===== config.mk =====
export PLATFORM = asap7
export DESIGN_NAME = branch_target_buffer
export DESIGN_NICKNAME = d
export VERILOG_FILES = /design/src/rtl/branch_target_buffer.sv
export SDC_FILE = /design/constraint.sdc
export NUM_CORES = 1
export LEC_CHECK = 0
export BUFFER_PORTS_ARGS = -buffer_cell BUFx3_ASAP7_75t_R
export CORE_ASPECT_RATIO = 0.9
export CORE_MARGIN = 0.75
export CORE_UTILIZATION = 45
export CORNER = BC
export CTS_CLUSTER_DIAMETER = 15
export CTS_CLUSTER_SIZE = 14
export DETAILED_ROUTE_END_ITERATION = 8
export PLACE_DENSITY = 0.73
export SYNTH_ARGS = -nofsm -noshare
export SYNTH_HDL_FRONTEND = slang
export SYNTH_SLANG_ARGS = --single-unit

===== constraint.sdc =====
# times in ps, capacitances in fF
create_clock -name clk -period 685 [get_ports clk]
set_input_delay 137 -clock clk [delete_from_list [all_inputs] [get_ports clk]]
set_output_delay 137 -clock clk [all_outputs]
set_load 1 [all_outputs]

===== src/rtl/branch_target_buffer.sv =====
// branch_target_buffer: direct-mapped BTB with 2-bit saturating direction counters and a hit counter
module branch_target_buffer #(
  parameter int ENTRIES = 16
) (
  input  logic        clk,
  input  logic        rst,
  input  logic [31:0] pcF,
  output logic        predictTaken,
  output logic [31:0] predictTarget,
  input  logic        controlXferE,
  input  logic [31:0] pcE,
  input  logic        pcSelE,
  input  logic        btbUpdateE,
  input  logic [31:0] btbTargetE,
  output logic [15:0] hitCount
);
  localparam int IDX = $clog2(ENTRIES);
  localparam int TW = 30 - IDX;
  logic [ENTRIES-1:0] valid;
  logic [TW-1:0] tag [ENTRIES];
  logic [29:0] target [ENTRIES];
  logic [1:0] ctr [ENTRIES];
  logic [IDX-1:0] fidx, eidx;
  logic hit_f, hit_e, unused;
  always_comb begin
    fidx = pcF[IDX+1:2];
    eidx = pcE[IDX+1:2];
    hit_f = valid[fidx] && tag[fidx] == pcF[31:IDX+2];
    hit_e = valid[eidx] && tag[eidx] == pcE[31:IDX+2];
    predictTaken = hit_f && ctr[fidx][1];
    predictTarget = predictTaken ? {target[fidx], 2'b00} : pcF + 32'd4;
  end
  assign unused = ^{pcE[1:0], btbTargetE[1:0]};
  // tag/target storage is deliberately left uninitialised; valid gates every use
  always_ff @(posedge clk) begin
    if (rst) begin
      valid <= '0;
      for (int i = 0; i < ENTRIES; i++) ctr[i] <= 2'b01;
      hitCount <= '0;
    end else if (controlXferE) begin
      hitCount <= hitCount + {15'd0, hit_e};
      if (pcSelE && btbUpdateE) begin
        valid[eidx] <= 1'b1;
        tag[eidx] <= pcE[31:IDX+2];
        target[eidx] <= btbTargetE[31:2];
        ctr[eidx] <= !hit_e ? 2'b10 : ctr[eidx] == 2'b11 ? 2'b11 : ctr[eidx] + 2'd1;
      end else if (hit_e)
        ctr[eidx] <= ctr[eidx] == 2'b00 ? 2'b00 : ctr[eidx] - 2'd1;
    end
  end
endmodule

===== asap7_excerpts/config.mk =====
# From asap7/config.mk (excerpt)
# A value set with ?= is a default, which the design's own settings replace.
export DONT_USE_CELLS          = *x1p*_ASAP7* *xp*_ASAP7*
export DONT_USE_CELLS          += SDF* ICG*
export PLACE_DENSITY ?= 0.60
export MIN_ROUTING_LAYER       ?= M2
export MIN_CLK_ROUTING_LAYER   ?= M4
export MAX_ROUTING_LAYER       ?= M7

===== asap7_excerpts/tech.lef =====
# From asap7/lef/asap7_tech_1x_201209.lef (excerpt)
LAYER M1
  TYPE ROUTING ;
  DIRECTION VERTICAL ;
  PITCH 0.036 ;
  WIDTH 0.018 ;
END M1
LAYER M2
  TYPE ROUTING ;
  DIRECTION HORIZONTAL ;
  WIDTH 0.018 ;
  PITCH 0.045 0.036 ;
END M2
LAYER M3
  TYPE ROUTING ;
  DIRECTION VERTICAL ;
  PITCH 0.036 ;
  WIDTH 0.018 ;
END M3
LAYER M4
  TYPE ROUTING ;
  DIRECTION HORIZONTAL ;
  PITCH 0.048 ;
  WIDTH 0.024 ;
END M4
LAYER M5
  TYPE ROUTING ;
  DIRECTION VERTICAL ;
  PITCH 0.048 ;
  WIDTH 0.024 ;
END M5
LAYER M6
  TYPE ROUTING ;
  DIRECTION HORIZONTAL ;
  PITCH 0.064 ;
  WIDTH 0.032 ;
END M6
LAYER M7
  TYPE ROUTING ;
  DIRECTION VERTICAL ;
  PITCH 0.064 ;
  WIDTH 0.032 ;
  TYPE ROUTING ;
  DIRECTION VERTICAL ;
END M7
# From asap7/lef/asap7sc7p5t_28_R_1x_220121a.lef (excerpt)
SITE asap7sc7p5t
  CLASS CORE ;
  SIZE 0.054 BY 0.270 ;
END asap7sc7p5t

===== asap7_excerpts/setRC.tcl =====
# From asap7/setRC.tcl (excerpt)
# kohm/um and fF/um, for estimates until the routed wires are extracted.
set_layer_rc -layer M2 -resistance 4.62311E-02 -capacitance 1.84542E-01
set_layer_rc -layer M3 -resistance 3.63251E-02 -capacitance 1.53955E-01
set_layer_rc -layer M4 -resistance 2.03083E-02 -capacitance 1.89434E-01
set_layer_rc -layer M5 -resistance 1.93005E-02 -capacitance 1.71593E-01
set_layer_rc -layer M6 -resistance 1.18619E-02 -capacitance 1.76146E-01
set_layer_rc -layer M7 -resistance 1.25311E-02 -capacitance 1.47030E-01
set_wire_rc -signal -resistance 3.23151E-02 -capacitance 1.73323E-01
set_wire_rc -clock -resistance 5.13971E-02 -capacitance 1.44549E-01

===== asap7_excerpts/cells.lib =====
/* Excerpt of the cell library that the flow read, with its values unchanged. It holds, for a
   selection of cell families, the type with the most instances after synthesis of run 1. Some cells
   of the worst setup path after layout of run 1 are included. Some of that path's arcs have their
   delay table, with only the index points near the path's slews and loads. Where several tables fit
   an arc's edges, the slowest sets its delay; tables that set no delay on this path are left out.
   Further tables are examples, with their first few index points only. Units and nominal
   conditions, the same in each file, are given once. Other cells, attributes and tables are
   omitted. */
/* asap7/lib/NLDM/asap7sc7p5t_AO_RVT_FF_nldm_211120.lib.gz */
library (asap7sc7p5t_AO_RVT_FF_nldm_211120) {
  delay_model : table_lookup;
  capacitive_load_unit (1,ff);
  leakage_power_unit : "1pW";
  time_unit : "1ps";
  voltage_unit : "1V";
  nom_temperature : 0;
  nom_voltage : 0.77;
  operating_conditions (PVT_0P77V_0C) {
    process : 1;
    temperature : 0;
    voltage : 0.77;
  }
  lu_table_template (delay_template_7x7_x1) {
    variable_1 : input_net_transition;
    variable_2 : total_output_net_capacitance;
  }
  power_lut_template (power_template_7x7_x1) {
    variable_1 : input_transition_time;
    variable_2 : total_output_net_capacitance;
  }
  cell (AO21x1_ASAP7_75t_R) {
    area : 0.08748;
    leakage_power () {
      value : 82.0151;
    }
    pin (Y) {
      direction : output;
      function : "(A1 * A2) + (B)";
      max_capacitance : 46.08;
      internal_power () {
        related_pin : "B";
        when : "(!A1 * !A2)";
        rise_power (power_template_7x7_x1) {
          index_1 ("5, 10, 20");
          index_2 ("0.72, 1.44");
          values ( \
            "0.124563, 0.130423", \
            "0.118582, 0.123404", \
            "0.11508, 0.119451" \
          );
        }
      }
    }
    pin (A1) {
      direction : input;
      capacitance : 0.620008;
    }
    pin (A2) {
      direction : input;
      capacitance : 0.634173;
    }
    pin (B) {
      direction : input;
      capacitance : 0.634463;
    }
  }
  cell (AOI211x1_ASAP7_75t_R) {
    area : 0.17496;
    pin (Y) {
      direction : output;
      function : "(!A1 * !B * !C) + (!A2 * !B * !C)";
      max_capacitance : 46.08;
      timing () {
        related_pin : "A2";
        timing_sense : negative_unate;
        timing_type : combinational;
        cell_fall (delay_template_7x7_x1) {
          index_1 ("10, 20, 40, 80");
          index_2 ("2.88, 5.76");
          values ( \
            "21.8739, 33.5663", \
            "24.9554, 36.5249", \
            "31.0471, 42.5583", \
            "39.9187, 54.432" \
          );
        }
      }
    }
    pin (A1) {
      direction : input;
      capacitance : 0.91577;
    }
    pin (A2) {
      direction : input;
      capacitance : 0.997;
    }
    pin (B) {
      direction : input;
      capacitance : 0.975073;
    }
    pin (C) {
      direction : input;
      capacitance : 1.05968;
    }
  }
}
/* asap7/lib/NLDM/asap7sc7p5t_INVBUF_RVT_FF_nldm_220122.lib.gz */
library (asap7sc7p5t_INVBUF_RVT_FF_nldm_211120) {
  lu_table_template (delay_template_7x7_x1) {
    variable_1 : input_net_transition;
    variable_2 : total_output_net_capacitance;
  }
  cell (BUFx2_ASAP7_75t_R) {
    area : 0.0729;
    leakage_power () {
      value : 86.9786;
    }
    pin (Y) {
      direction : output;
      function : "A";
      max_capacitance : 92.16;
    }
    pin (A) {
      direction : input;
      capacitance : 0.577042;
    }
  }
  cell (BUFx6f_ASAP7_75t_R) {
    area : 0.1458;
    pin (Y) {
      direction : output;
      function : "A";
      max_capacitance : 184.32;
      timing () {
        related_pin : "A";
        timing_sense : positive_unate;
        timing_type : combinational;
        cell_fall (delay_template_7x7_x1) {
          index_1 ("5, 10, 20, 40, 80");
          index_2 ("5.76, 11.52, 23.04, 46.08, 92.16");
          values ( \
            "13.293, 16.0337, 20.8956, 30.1405, 48.369", \
            "14.9841, 17.745, 22.5971, 31.841, 50.0699", \
            "18.0847, 20.795, 25.6444, 34.9128, 53.1437", \
            "22.59, 25.426, 30.38, 39.6808, 57.9089", \
            "28.9333, 31.9833, 37.1106, 46.4456, 64.7215" \
          );
        }
      }
    }
    pin (A) {
      direction : input;
      capacitance : 1.33316;
    }
  }
}
/* asap7/lib/NLDM/asap7sc7p5t_OA_RVT_FF_nldm_211120.lib.gz */
library (asap7sc7p5t_OA_RVT_FF_nldm_211120) {
  lu_table_template (delay_template_7x7_x1) {
    variable_1 : input_net_transition;
    variable_2 : total_output_net_capacitance;
  }
  cell (OA21x2_ASAP7_75t_R) {
    area : 0.10206;
    pin (Y) {
      direction : output;
      function : "(A1 * B) + (A2 * B)";
      max_capacitance : 92.16;
      timing () {
        related_pin : "B";
        timing_sense : positive_unate;
        timing_type : combinational;
        when : "(A1 * !A2)";
        cell_rise (delay_template_7x7_x1) {
          index_1 ("10, 20, 40");
          index_2 ("1.44, 2.88");
          values ( \
            "17.1387, 19.688", \
            "18.9316, 21.4773", \
            "21.713, 24.3251" \
          );
        }
      }
    }
    pin (A1) {
      direction : input;
      capacitance : 0.618357;
    }
    pin (A2) {
      direction : input;
      capacitance : 0.64849;
    }
    pin (B) {
      direction : input;
      capacitance : 0.636321;
    }
  }
}
/* asap7/lib/NLDM/asap7sc7p5t_SIMPLE_RVT_FF_nldm_211120.lib.gz */
library (asap7sc7p5t_SIMPLE_RVT_FF_nldm_250407) {
  lu_table_template (delay_template_7x7) {
    variable_1 : input_net_transition;
    variable_2 : total_output_net_capacitance;
  }
  cell (NAND2x1_ASAP7_75t_R) {
    area : 0.08748;
    pin (Y) {
      direction : output;
      function : "(!A) + (!B)";
      max_capacitance : 46.08;
      timing () {
        related_pin : "B";
        timing_sense : negative_unate;
        timing_type : combinational;
        cell_rise (delay_template_7x7) {
          index_1 ("10, 20, 40");
          index_2 ("0.72, 1.44");
          values ( \
            "7.80387, 9.91639", \
            "10.0462, 12.84", \
            "13.3297, 16.99" \
          );
        }
      }
    }
    pin (A) {
      direction : input;
      capacitance : 1.07898;
    }
    pin (B) {
      direction : input;
      capacitance : 1.08055;
    }
  }
  cell (NOR2x1_ASAP7_75t_R) {
    area : 0.08748;
    cell_leakage_power : 45.8729;
    leakage_power () {
      value : 45.8729;
    }
    pin (Y) {
      direction : output;
      function : "(!A * !B)";
      max_capacitance : 46.08;
    }
    pin (A) {
      direction : input;
      capacitance : 1.08944;
    }
    pin (B) {
      direction : input;
      capacitance : 1.10419;
    }
  }
  cell (OR3x1_ASAP7_75t_R) {
    area : 0.08748;
    pin (Y) {
      direction : output;
      function : "(A) + (B) + (C)";
      max_capacitance : 46.08;
      timing () {
        related_pin : "A";
        timing_sense : positive_unate;
        timing_type : combinational;
        cell_fall (delay_template_7x7) {
          index_1 ("10, 20");
          index_2 ("1.44, 2.88, 5.76");
          values ( \
            "21.7854, 26.045, 33.4353", \
            "24.6317, 28.8915, 36.2849" \
          );
        }
      }
      timing () {
        related_pin : "C";
        timing_sense : positive_unate;
        timing_type : combinational;
        cell_fall (delay_template_7x7) {
          index_1 ("10, 20");
          index_2 ("1.44, 2.88, 5.76");
          values ( \
            "23.1986, 27.4568, 34.8433", \
            "24.8895, 29.1497, 36.5426" \
          );
        }
      }
    }
    pin (A) {
      direction : input;
      capacitance : 0.653695;
    }
    pin (B) {
      direction : input;
      capacitance : 0.613187;
    }
    pin (C) {
      direction : input;
      capacitance : 0.646268;
    }
  }
  cell (OR5x1_ASAP7_75t_R) {
    area : 0.11664;
    pin (Y) {
      direction : output;
      function : "(A) + (B) + (C) + (D) + (E)";
      max_capacitance : 46.08;
      timing () {
        related_pin : "E";
        timing_sense : positive_unate;
        timing_type : combinational;
        cell_fall (delay_template_7x7) {
          index_1 ("10, 20");
          index_2 ("0.72, 1.44");
          values ( \
            "32.3439, 35.5111", \
            "33.7983, 36.968" \
          );
        }
      }
    }
    pin (A) {
      direction : input;
      capacitance : 0.56734;
    }
    pin (B) {
      direction : input;
      capacitance : 0.522478;
    }
    pin (C) {
      direction : input;
      capacitance : 0.520474;
    }
    pin (D) {
      direction : input;
      capacitance : 0.52088;
    }
    pin (E) {
      direction : input;
      capacitance : 0.561649;
    }
  }
}
/* asap7/lib/NLDM/asap7sc7p5t_SEQ_RVT_FF_nldm_220123.lib */
library (asap7sc7p5t_SEQ_RVT_FF_nldm_220123) {
  power_lut_template (passive_power_template_7x1) {
    variable_1 : input_transition_time;
  }
  cell (DFFHQNx1_ASAP7_75t_R) {
    area : 0.2916;
    leakage_power () {
      value : 150.698;
    }
    pin (QN) {
      direction : output;
      function : "IQN";
      max_capacitance : 46.08;
    }
    pin (CLK) {
      direction : input;
      capacitance : 0.52201;
      internal_power () {
        when : "(!D * !QN)";
        fall_power (passive_power_template_7x1) {
          index_1 ("5, 10");
          values ( \
            "0.729938, 0.724046" \
          );
        }
      }
    }
    pin (D) {
      direction : input;
      capacitance : 0.62135;
    }
    ff (IQN,IQNN) {
      clocked_on : "CLK";
      next_state : "!D";
    }
  }
}

---- Word level (Yosys, flattened, before mapping) ----
Memory sizes are Yosys's and may differ from the RTL's.
Cells that the tools add are included.
word-level totals
  input port bits ......................... 101
  register bits ........................... 32
  word-level logic and storage cells ...... 50
  output and inout bits ................... 49
  bits in writable memories ............... 928
  memories ................................ 3
operators by class
  reduce and logical (&&, ||, !) cells .... 8
  multiplexer cells ....................... 25
  add/subtract/negate cells ............... 4
  $lt $le $gt $ge ......................... 3
  equality and inequality tests ........... 3
  bitwise gates (word level) .............. 2
memories
  name    words  bits a word  rd ports  clocked after memory_dff  write ports  RTL line  text
  target  16     30           1         0                         1            21        logic [29:0] target [ENTRIES];
  tag     16     26           2         0                         1            20        logic [TW-1:0] tag [ENTRIES];
  ctr     16     2            2         0                         16           22        logic [1:0] ctr [ENTRIES];
operator list
  cell                   count
  $eq 26x26->1           2
  $add 32x3->32 const B  1
  $mux 32                1
  $add 16x1->16          1
  $or 16x16->16          1
  $mux 1                 15
  $lt 4x5->1 const B     2
  $mux 2                 5
  $bmux 1 s4             2
  $logic_and 1x1->1      5
  $demux 1 s4            1
  $ge 4x1->1 const B     1
  $mux 4                 1
  $add 2x1->2 const B    1
  $eq 2x2->1 const B     1
  $logic_not 2->1        1
  $reduce_and 2->1       1
  $reduce_or 2->1        1
  $sub 2x1->2 const B    1
  $or 1x1->1             1

---- Longest topological paths before layout ----
Gate-level depths: netlist of run 1.
  depth after elaboration ................. 11
  depth in mapped cells ................... 16
  depth with buffers taken out ............ 10

---- Least setup slack after synthesis of run 1 ----
Ideal clock, no wire load.
  path type ............................... input-to-output
  from .................................... in pcF[3]
  to ...................................... out predictTarget[30]
  path buffers ............................ 2
  data required time ...................... 548.0 ps
  path slack .............................. 106.6 ps
  cell stages on the path ................. 12
  data arrival time ....................... 441.4 ps
  cells stage by stage .................... BUFx6f > BUFx12f > AND5x2 > AND5x2 > AND5x2 > AND5x2 > AND5x2 > AND4x1 > AND3x1 > AND2x2 > XNOR2x2 > OA21x2
on the way
  word-level cells in the longest chain between the ends .. 5
  elaborated cells on any way between the ends .. 10
  those cells by class .................... add/sub (1); eq/ne (1); mux (3); reduce/logical (2); memory (3)
ends and longest elaborated chain
  element                                      RTL line  text
  start: declaration                           7         input logic [31:0] pcF,
  $mem_v2 16x26 or $bmux 1 s4 (tied branches)  n/a
  $eq 26x26->1 or $mux 1 (tied branches)       28        hit_f = valid[fidx] && tag[fidx] == pcF[31:IDX+2];
  $logic_and 1x1->1                            28
  $logic_and 1x1->1                            30        predictTaken = hit_f && ctr[fidx][1];
  $mux 32 *                                    31        predictTarget = predictTaken ? {target[fidx], 2'b00} : pcF + 32'd4;
  end: declaration                             9         output logic [31:0] predictTarget,
Mark *: on every way between the ends. The rest lies on a longest branch, timed or not. The select of a mux whose other input is x is not followed.

---- Worst setup path after layout of run 1 ----
  from .................................... in pcF[2]
  to ...................................... out predictTarget[11]
The elaborated chain is that of the path after synthesis.

---- Cells and area after synthesis of run 1, for the excerpt's cell types ----
cells by type
  library cell                   count  area (um^2)
  AO21x1                         1152   100.777
  NOR2x1                         978    85.555
  DFFHQNx1                       960    279.936
  BUFx2                          530    38.637
  NAND2x1                        424    37.092
  OR3x1                          207    18.108
  OA21x2                         82     8.369
  AOI211x1                       32     5.599
  OR5x1                          12     1.400
  BUFx6f                         11     1.604
  types not in the excerpt (39)  1683   175.791
  total                          6071   752.867

---- Worst setup path after layout of run 1, arc by arc ----
Extracted parasitics: loads include the wires, and delays are computed at the effective capacitance, not at the whole load.
start of the path
  path type ............................... input-to-output
  arrival at the input port ............... 137.0 ps
arcs
  library cell  pins   edge in and out  input wire delay (ps)  input transition (ps)  fanout  load capacitance (fF)  arc delay (ps)
  BUFx4         A->Y   fall->fall       0.0                    0.1                    9       17.99                  23.4
  BUFx6f        A->Y   fall->fall       10.5                   45.0                   25      26.40                  23.8
  BUFx3         A->Y   fall->fall       23.0                   75.8                   6       5.80                   32.0
  NAND2x1       B->Y   fall->rise       0.3                    15.1                   1       0.90                   9.5
  OA21x2        B->Y   rise->rise       0.1                    15.3                   1       0.92                   17.2
  AO21x1        A2->Y  rise->rise       0.1                    7.2                    1       0.62                   12.6
  AO221x1       C->Y   rise->rise       0.0                    7.4                    2       3.04                   20.5
  AOI211x1      A2->Y  rise->fall       1.0                    23.7                   2       3.86                   29.6
  OR5x1         B->Y   fall->fall       1.4                    51.8                   1       1.31                   39.1
  OR5x1         E->Y   fall->fall       0.2                    15.2                   1       0.70                   33.0
  OR3x1         C->Y   fall->fall       0.0                    11.2                   1       2.48                   26.2
  BUFx6f        A->Y   fall->fall       0.7                    18.0                   13      19.79                  19.3
  BUFx3         A->Y   fall->fall       6.3                    30.4                   4       4.71                   22.4
  OR3x1         A->Y   fall->fall       1.1                    13.0                   1       3.81                   28.7
  OA21x2        B->Y   fall->fall       1.4                    25.6                   1       1.49                   18.5
  BUFx3         A->Y   fall->fall       0.2                    9.1                    1       1.22                   13.2
at the end point
  data arrival time ....................... 552.5 ps
  data required time ...................... 548.0 ps
  path slack .............................. -4.5 ps

==> flow_metrics.tcl, run 1 <==
set metrics [dict create \
    synth_ff_type "DFFHQNx1" \
    area_growth_pct 4.57 \
    cts_sinks 960 \
    synth.distinct_cells 49 \
    synth_warnings 1 \
    holdCritStartpoint "ctr[14][0]$_SDFFCE_PN1P_" \
    ys_seq_area_share_pct 37.2 \
    postCtsHoldBufs 0 \
    ant_nets 0 \
    portBuffers 145 \
    power_density_nw_per_um2 8130 \
    finalHoldViolCount 0 \
    chipHeight_microns 40.3 \
    start_util_pct 45.3 \
    avgRoutedWirePerCell_microns 3.15 \
    dr.pass1.iters 6 \
    dpl_cell_area_sq_um 751 \
    htreeDepth 3 \
    reg2reg_depth 10 \
    crit_type "input port to output port" \
    status "finished with violations" \
    m2_length_microns 7270 \
    dp_hpwl_microns 12300 \
    remaining_drc_errors 0 \
    netlist_instances 6071 \
    synthesis.nets 6172 \
    startpoint "pcF[2]" \
    violations "setup timing" \
    maxSlewViolCount 0 \
    period_share_pct 101 \
    syn_area_per_cell_sq_um 0.124 \
    fmax_ghz 1.45 \
    wl_m3_microns 9230 \
    grt_pass1_wl_microns 28400 \
    fin_tns_setup_ps -9.32 \
    cts_tree "built" \
    totalWireLength_microns 19600 \
    gp_congestion 0.595 \
    io-pin-count 150 \
    path_clk_slew_ps 11 \
    p_leak_nw 496 \
    syn_area_sq_um 753 \
    async_reset_ff_share_pct 0 \
    die_w_microns 44.6 \
    r2r-start "tag[3][8]$_DFFE_PP_" \
    setup_viol 3 \
    peakVddDrop_mv 4.75 \
    hp-class "register to register" \
    cts_buffer_depth 3 \
    rsz0062_at_grt "no" \
    grt_max_degree 125 \
    fin_skew_ps 8.90 \
    core_sq_um 1660 \
    clock_latency_ps 78 \
    worstHoldPathCells 1 \
    rows 143 \
    required_ps 548 \
    ys_seq_elements 960 \
    die-area_sq_um 1800 \
    worstMarginPinSlew_ps 280 \
    clock-root-buffer "BUFx16f" \
    drive_gt1_share_pct 23.3 \
    max_slew_margin_pct 12.6 \
    layout_common_cells "AO21x1, NOR2x1, DFFHQNx1" \
    fin_area_sq_um 787 \
    first_global_vias 47200 \
    maxCapViolations 0 \
    startpoint_type "input port" \
    fillers 7672 \
    endpoint_kind "output port" \
    drt_iter0_markers 1377 \
    worst-path-max-fanout 25 \
    post_drt_via_cell_ratio 8.88 \
    numCtsBuffers 78 \
    fin_crit_ps 690 \
    wl_m4_microns 2630 \
    setup_slack_ps -4.54 \
    antennaDiodeCount 0 \
    vias 55300 \
    grt.total_usage_pct 12.6 \
    grt-ovfl-total 0 \
    final_common_cell "AO21x1" \
    nets 5969 \
    arrival_ps 553 \
]
-- sequential cells by signal (all words and copies together), names as in the netlist --
register / count
tag: 416
valid: 16
target: 480
ctr: 32
hitCount: 16
-- cells by family (layout without fill, tap and decap cells) --
kind of cell,after synthesis,in the layout,share of synthesized area (%)
buf+inv,957,760,8.09
xor+xnor,42,42,0.897
flops,960,960,37.2
compound gates,2005,2005,28.5
fa+ha+maj,2,2,0.0349
simple gates,2105,2105,25.3
-- routing by layer --
metal,part of all wire [%],up-vias,GRT usage [%]
M2,37,30400,30.8
M5,2.5,2,2.16
M6,0.010,0,0
M3,47,4173,25.2
M1,-,20400,-
M7,0,-,0
M4,13,336,3.30
-- critical path, cell delays in order --
cell	delay, ps
BUFx4	23
BUFx6f	24
BUFx3	32
NAND2x1	10
OA21x2	17
AO21x1	13
AO221x1	21
AOI211x1	30
OR5x1	39
OR5x1	33
OR3x1	26
BUFx6f	19
BUFx3	22
OR3x1	29
OA21x2	18
BUFx3	13
-- synthesized netlist by cell type, drive strengths merged (9+ instances only) --
cell type,number,area share [%]
AO31,12,0.37
XNOR2,32,0.68
NAND2,424,4.9
AND2,233,2.7
AO32,9,0.14
XOR2,10,0.21
AO21,1154,13
OR3,207,2.4
NOR2,978,11
NAND3,33,0.72
OA21,82,1.1
OA31,15,0.44
AO221,45,0.87
OA211,380,5.9
OAI22,11,0.21
AOI21,26,0.40
DFFHQN,960,37
INV,367,2.1
OA22,44,0.85
OR4,32,0.43
OR5,12,0.19
AO22,24,0.42
AND5,15,0.37
BUF,590,6.0
AOI211,32,0.74
AOI221,22,0.60
OR2,36,0.42
OA222,73,1.7
AND3,81,0.94
AND4,44,0.60
OAI21,45,0.70
NOR3,10,0.21
-- final timing paths --
path,slack [ps],endpoint
max reg2reg,298,ctr[6][1]$_SDFFCE_PN0P_
max,-5,predictTarget[11]
min reg2reg,40,ctr[14][0]$_SDFFCE_PN1P_
min,40,ctr[14][0]$_SDFFCE_PN1P_
-- power by group --
part / internal (mW) / total [mW] / switching, mW / leakage (nW)
Clock: 1.51 / 2.36 / 0.854 / 36.7
Combinational: 0.695 / 1.24 / 0.540 / 329
Sequential: 2.57 / 2.81 / 0.240 / 130
Total: 4.77 / 6.40 / 1.63 / 496
-- per-stage QoR --
stage | total power [mW] | hold slack, ps | worst slack [ps] | cells | util, %
floorplan | 3.93 | 37.6 | 107 | 6071 | -
global placement | 4.07 | 38.9 | 11.9 | 6146 | 45.1
detailed placement | 4.08 | 39.5 | 5.33 | 6146 | 45.1
CTS | 6.39 | 39.9 | 3.78 | 6232 | 47.3
global route | 6.53 | 41.3 | 1.79 | 6232 | 47.3
finish | 6.40 | 39.9 | -4.54 | 6232 | 47.3
-- layout make-up --
| class | instances | area, sq um | area share, % |
|---|---|---|---|
| multi-input combinational | 4154 | 414 | 52.5 |
| sequential | 960 | 280 | 35.6 |
| clock buffer | 79 | 33.5 | 4.26 |
| timing repair buffer | 307 | 30.7 | 3.89 |
| inverter | 367 | 16.2 | 2.06 |
| tap | 358 | 10.4 | 1.33 |
| clock inverter | 7 | 2.84 | 0.361 |
-- timing repair --
action,CTS,global route
gates resized for setup,0,6
endpoints found under the hold margin,0,0
setup buffers,0,0
endpoints found under the setup margin,0,21
(Power assumes the default switching activity.)
==> run 2, diff against run 1 <==
--- a/config.mk
+++ b/config.mk
@@ -13,7 +13,7 @@
 export CTS_CLUSTER_DIAMETER = 15
 export CTS_CLUSTER_SIZE = 14
 export DETAILED_ROUTE_END_ITERATION = 8
-export PLACE_DENSITY = 0.73
+export PLACE_DENSITY = 0.69
 export SYNTH_ARGS = -nofsm -noshare
 export SYNTH_HDL_FRONTEND = slang
 export SYNTH_SLANG_ARGS = --single-unit
==> constraint.sdc (replaced) <==
# times in ps, capacitances in fF
create_clock -name clk -period 570 [get_ports clk]
set_input_delay 114 -clock clk [delete_from_list [all_inputs] [get_ports clk]]
set_output_delay 114 -clock clk [all_outputs]
set_load 1 [all_outputs]
==> flow_metrics.tcl, run 2 (synthesized netlist as in run 1, its figures left out) <==
set metrics [dict create \
    vias 56600 \
    fin_skew_ps 11.3 \
    antennaDiodeCount 0 \
    fin_crit_ps 592 \
    crit_chain "BUFx12f > INVx8 > BUFx12f > BUFx4f > NAND2x1 > AO32x1 > OAI21x1 > AO33x2 > OR5x1 > OR5x1 > OR3x2 > BUFx12f > BUFx12f > OR3x1 > OA21x2 > BUFx3" \
    violations "setup timing" \
    p_leak_nw 524 \
    fin_area_sq_um 813 \
    avgRoutedWirePerCell_microns 3.22 \
    setup_slack_ps -21.8 \
    crit_type "input port to output port" \
    period_share_pct 104 \
    required_ps 456 \
    io-pin-count 150 \
    dpl_cell_area_sq_um 765 \
    cp.depth 16 \
    cts_buffer_depth 3 \
    start_util_pct 45.3 \
    die_w_microns 44.6 \
    dp_hpwl_microns 13200 \
    worstHoldPathCells 1 \
    arrival_ps 478 \
    status "finished with violations" \
    rsz0062_at_grt "yes" \
    core_sq_um 1660 \
    path_clk_slew_ps 10 \
    clock_latency_ps 80 \
    worstMarginPinSlew_ps 239 \
    cp_common_cell "BUFx12f" \
    remaining_drc_errors 0 \
    cts_sinks 960 \
    reg2reg_depth 11 \
    cp_slowest_stage_delay_ps 39 \
    rows 143 \
    final_common_cell "AO21x1" \
    layout_common_cells "AO21x1, NOR2x1, DFFHQNx1" \
    grt.total_usage_pct 13.3 \
    first_global_vias 48100 \
    ant_nets 0 \
    worst-path-buf-inv 7 \
    setup_viol 32 \
    max_flop_register "target" \
    fin_util_pct 48.9 \
    postCtsHoldBufs 0 \
    peakVddDrop_mv 6.59 \
    hp-class "register to register" \
    numCtsBuffers 78 \
    drive_gt1_share_pct 26.2 \
    grt-ovfl-total 0 \
    htreeDepth 3 \
    die-area_sq_um 1800 \
    dr.pass1.iters 4 \
    hold_ws_ps 39.3 \
    startpoint_type "input port" \
    power_density_nw_per_um2 9580 \
    worst-path-max-fanout 13 \
    pre_cts_ws_ps -51.6 \
    critPathTopFamily "simple AND/OR/NAND/NOR gates" \
    drt_iter0_markers 1416 \
    grt_pass1_wl_microns 29600 \
    portBuffers 145 \
    chipHeight_microns 40.3 \
    top_regs "target x480, tag x416, ctr x32" \
    endpoint_kind "output port" \
    power.total_mw 7.79 \
    max_slew_margin_pct 25.2 \
    post_drt_via_cell_ratio 8.81 \
    finalHoldViolCount 0 \
    largest_register_ffs 480 \
    gp_congestion 0.590 \
    totalWireLength_microns 20700 \
    clock-root-buffer "BUFx16f" \
    fmax_ghz 1.69 \
    slowest_stage "OR5x1" \
    maxCapViolations 0 \
    maxSlewViolCount 0 \
    nets 6159 \
    cts_tree "built" \
    area_growth_pct 8.03 \
    grt_max_degree 85 \
]
## run 2: metal layers
metal,track usage (%),routed length (microns)
M5,2.29,522
M2,32.1,7800
M3,27.1,9920
M4,3.03,2430
M6,0,5
M7,0,0
## run 2: final timing paths
check,start,end,slack [ps]
worst max register to register,tag[3][8]$_DFFE_PP_,ctr[3][1]$_SDFFCE_PN0P_,209
worst min-delay path,ctr[14][0]$_SDFFCE_PN1P_,ctr[14][0]$_SDFFCE_PN1P_,39
worst max-delay path,pcF[2],predictTarget[27],-22
worst min register to register,ctr[14][0]$_SDFFCE_PN1P_,ctr[14][0]$_SDFFCE_PN1P_,39
## run 2: worst register-to-register path, stage by stage, from the launching register on
cell and delay [ps]:
DFFHQNx1 49, NAND2x1 9, OA211x2 26, OR3x1 25, NAND3x1 14, AND4x1 37
AND5x1 40, AND5x1 45, NAND3x1 30, BUFx3 32, AND2x2 26, AO221x1 23
## run 2: per-stage QoR
stage,std cells,setup TNS (ps)
floorplan,6071,0
global placement,6284,-1472
detailed placement,6284,-1399
CTS,6416,-154
global route,6422,-644
finish,6422,-537
## run 2: cell type report
type / instances / area [sq um]
Inverter: 367 / 16.4
Multi-Input combinational cell: 4154 / 415
Timing Repair Buffer: 497 / 55.1
Clock inverter: 6 / 2.64
Fill cell: 8019 / 850
Clock buffer: 80 / 33.9
Tap cell: 358 / 10.4
Sequential cell: 960 / 280
## run 2: report_power, final
group          internal [mW]  leakage (nW)  total, mW  switching (mW)
logic                  0.878           357       1.55           0.668
clock network           1.83          37.0       2.87            1.04
registers               3.08           130       3.37           0.290
## run 2: what timing repair did
item	4_1_cts	5_1_grt
gates cloned	14	1
setup endpoints to repair	33	33
setup buffers	35	5
resized for setup	135	18
pin swaps	45	15
hold endpoints to repair	0	0
==> run 3, diff against run 2 <==
--- a/config.mk
+++ b/config.mk
@@ -6,14 +6,17 @@
 export NUM_CORES = 1
 export LEC_CHECK = 0
 export BUFFER_PORTS_ARGS = -buffer_cell BUFx3_ASAP7_75t_R
-export CORE_ASPECT_RATIO = 0.9
+export CELL_PAD_IN_SITES_DETAIL_PLACEMENT = 0
+export CELL_PAD_IN_SITES_GLOBAL_PLACEMENT = 1
+export CORE_ASPECT_RATIO = 1.75
 export CORE_MARGIN = 0.75
 export CORE_UTILIZATION = 45
 export CORNER = BC
 export CTS_CLUSTER_DIAMETER = 15
 export CTS_CLUSTER_SIZE = 14
 export DETAILED_ROUTE_END_ITERATION = 8
-export PLACE_DENSITY = 0.69
+export HOLD_SLACK_MARGIN = 15.0
+export PLACE_DENSITY = 0.82
 export SYNTH_ARGS = -nofsm -noshare
 export SYNTH_HDL_FRONTEND = slang
 export SYNTH_SLANG_ARGS = --single-unit
==> flow_metrics.tcl, run 3 (synthesized netlist as in run 1, its figures left out) <==
set metrics [dict create \
    maxSlewViolCount 0 \
    setup_slack_ps -22.5 \
    clock_latency_ps 84 \
    fmax_ghz 1.69 \
    core_sq_um 1670 \
    worst-path-max-fanout 16 \
    path_clk_slew_ps 11 \
    reg2reg_depth 11 \
    crit_chain "BUFx12f > BUFx6f > BUFx12f > BUFx12f > NAND2x1 > OA211x2 > OR3x1 > AND3x1 > OA21x2 > OR4x1 > OR5x1 > OR3x2 > BUFx6f > OR3x1 > OA21x2 > BUFx3" \
    status "finished with violations" \
    nets 6181 \
    cts_sinks 960 \
    worstMarginPinSlew_ps 244 \
    worstHoldPathCells 1 \
    dpl_cell_area_sq_um 772 \
    r2r-start "tag[7][2]$_DFFE_PP_" \
    power.total_mw 7.83 \
    grt_max_degree 94 \
    rsz0062_at_grt "yes" \
    drive_gt1_share_pct 26.4 \
    grt_pass1_wl_microns 30400 \
    vias 55900 \
    violations "setup timing" \
    finalHoldViolCount 0 \
    htreeDepth 3 \
    postCtsHoldBufs 0 \
    cp_common_cell "BUFx12f" \
    hp-class "register to register" \
    drt_iter0_markers 1330 \
    cp_slowest_stage_delay_ps 32 \
    worst-path-buf-inv 6 \
    power_density_nw_per_um2 9570 \
    numCtsBuffers 78 \
    totalWireLength_microns 21400 \
    remaining_drc_errors 0 \
    arrival_ps 478 \
    area_growth_pct 8.67 \
    max_slew_margin_pct 23.9 \
    startpoint "pcF[2]" \
    fillers 8078 \
    dr.pass1.iters 6 \
    endpoint_kind "output port" \
    io-pin-count 150 \
    start_util_pct 45.1 \
    crit_end "predictTarget[27]" \
    chipHeight_microns 55.6 \
    startpoint_type "input port" \
    layout_common_cells "AO21x1, NOR2x1, DFFHQNx1" \
    cts_buffer_depth 3 \
    hold_ws_ps 39.1 \
    die-area_sq_um 1800 \
    critPathTopFamily "simple AND/OR/NAND/NOR gates" \
    fin_util_pct 49.0 \
    crit_type "input port to output port" \
    gp_congestion 0.627 \
    maxCapViolations 0 \
    slowest_stage "OR3x2" \
    die_w_microns 32.4 \
    grt.total_usage_pct 13.8 \
    p_leak_nw 525 \
    dp_hpwl_microns 14300 \
    period_share_pct 104 \
    largest_register_ffs 480 \
    grt-ovfl-total 0 \
    antennaDiodeCount 0 \
    fin_skew_ps 11.5 \
    avgRoutedWirePerCell_microns 3.25 \
    setup_viol 32 \
    final_common_cell "AO21x1" \
    r2r_end "hitCount[1]$_SDFFE_PP0P_" \
    max_flop_register "target" \
    cts_tree "built" \
    first_global_vias 49200 \
    peakVddDrop_mv 3.84 \
    rows 200 \
    ff2ff_setup_slack_ps 215 \
    clock-root-buffer "BUFx16f" \
    cp.depth 16 \
    top_regs "target x480, tag x416, ctr x32" \
    required_ps 456 \
    portBuffers 145 \
    post_drt_via_cell_ratio 8.49 \
    ant_nets 0 \
    fin_area_sq_um 818 \
    fin_crit_ps 592 \
]
run 3: cell type report:
| type | count | area, sq um | area share [%] |
|---|---|---|---|
| Multi-Input combinational cell | 4154 | 415 | 50.7 |
| Sequential cell | 960 | 280 | 34.2 |
| Timing Repair Buffer | 518 | 55.9 | 6.83 |
| Clock buffer | 82 | 35.8 | 4.37 |
| Inverter | 367 | 16.3 | 1.99 |
| Tap cell | 501 | 14.6 | 1.79 |
| Clock inverter | 3 | 0.919 | 0.112 |
| Timing Repair inverter | 1 | 0.0875 | 0.0107 |
run 3: per-stage QoR:
stage	setup TNS [ps]	worst slack, ps	cells
global placement	-1109	-43.6	6463
detailed placement	-1066	-42.1	6463
CTS	-219	-12.7	6585
floorplan	0	37.6	6071
finish	-531	-22.5	6586
global route	-645	-25.2	6586
run 3: power by group:
group | total [mW] | internal [mW] | switching, mW | leakage, nW
Sequential | 3.38 | 3.08 | 0.292 | 130
Clock | 2.90 | 1.91 | 0.988 | 37.9
Combinational | 1.55 | 0.877 | 0.674 | 357
run 3: worst reg2reg max path: stages, from the launching register on:
cell and delay, ps:
DFFHQNx1 49, NAND2x1 8, OA211x2 26, OR3x1 28, AO33x2 41, AOI211x1 21
AND5x1 34, AND4x2 37, NAND3x1 22, BUFx3 28, OR5x1 41, NAND2x1 9
run 3: repair_timing:
item | in CTS | in global routing
resized for setup | 99 | 18
pin swaps | 37 | 15
setup buffers | 31 | 1
gates cloned | 6 | 1
setup endpoints to repair | 33 | 33
run 3: how the worst min path moves through the flow:
stage | from | end | slack, ps
3_3_place_gp | ctr[14][0]$_SDFFCE_PN1P_ | ctr[14][0]$_SDFFCE_PN1P_ | 39
3_5_place_dp | ctr[14][0]$_SDFFCE_PN1P_ | ctr[14][0]$_SDFFCE_PN1P_ | 39
4_1_cts | rst | hitCount[0]$_SDFFE_PP0P_ | 38
6_report | ctr[14][0]$_SDFFCE_PN1P_ | ctr[14][0]$_SDFFCE_PN1P_ | 39
2_1_floorplan | ctr[14][0]$_SDFFCE_PN1P_ | ctr[14][0]$_SDFFCE_PN1P_ | 38
5_1_grt | ctr[14][0]$_SDFFCE_PN1P_ | ctr[14][0]$_SDFFCE_PN1P_ | 41
run 3: layer usage:
metal	wire length (microns)	track usage, %	up-vias
M7	0	0	-
M6	0	0	0
M5	764	3.48	0
M4	2270	3.07	365
M3	11400	31.3	3704
M2	7000	28.7	31000
M1	-	-	20800
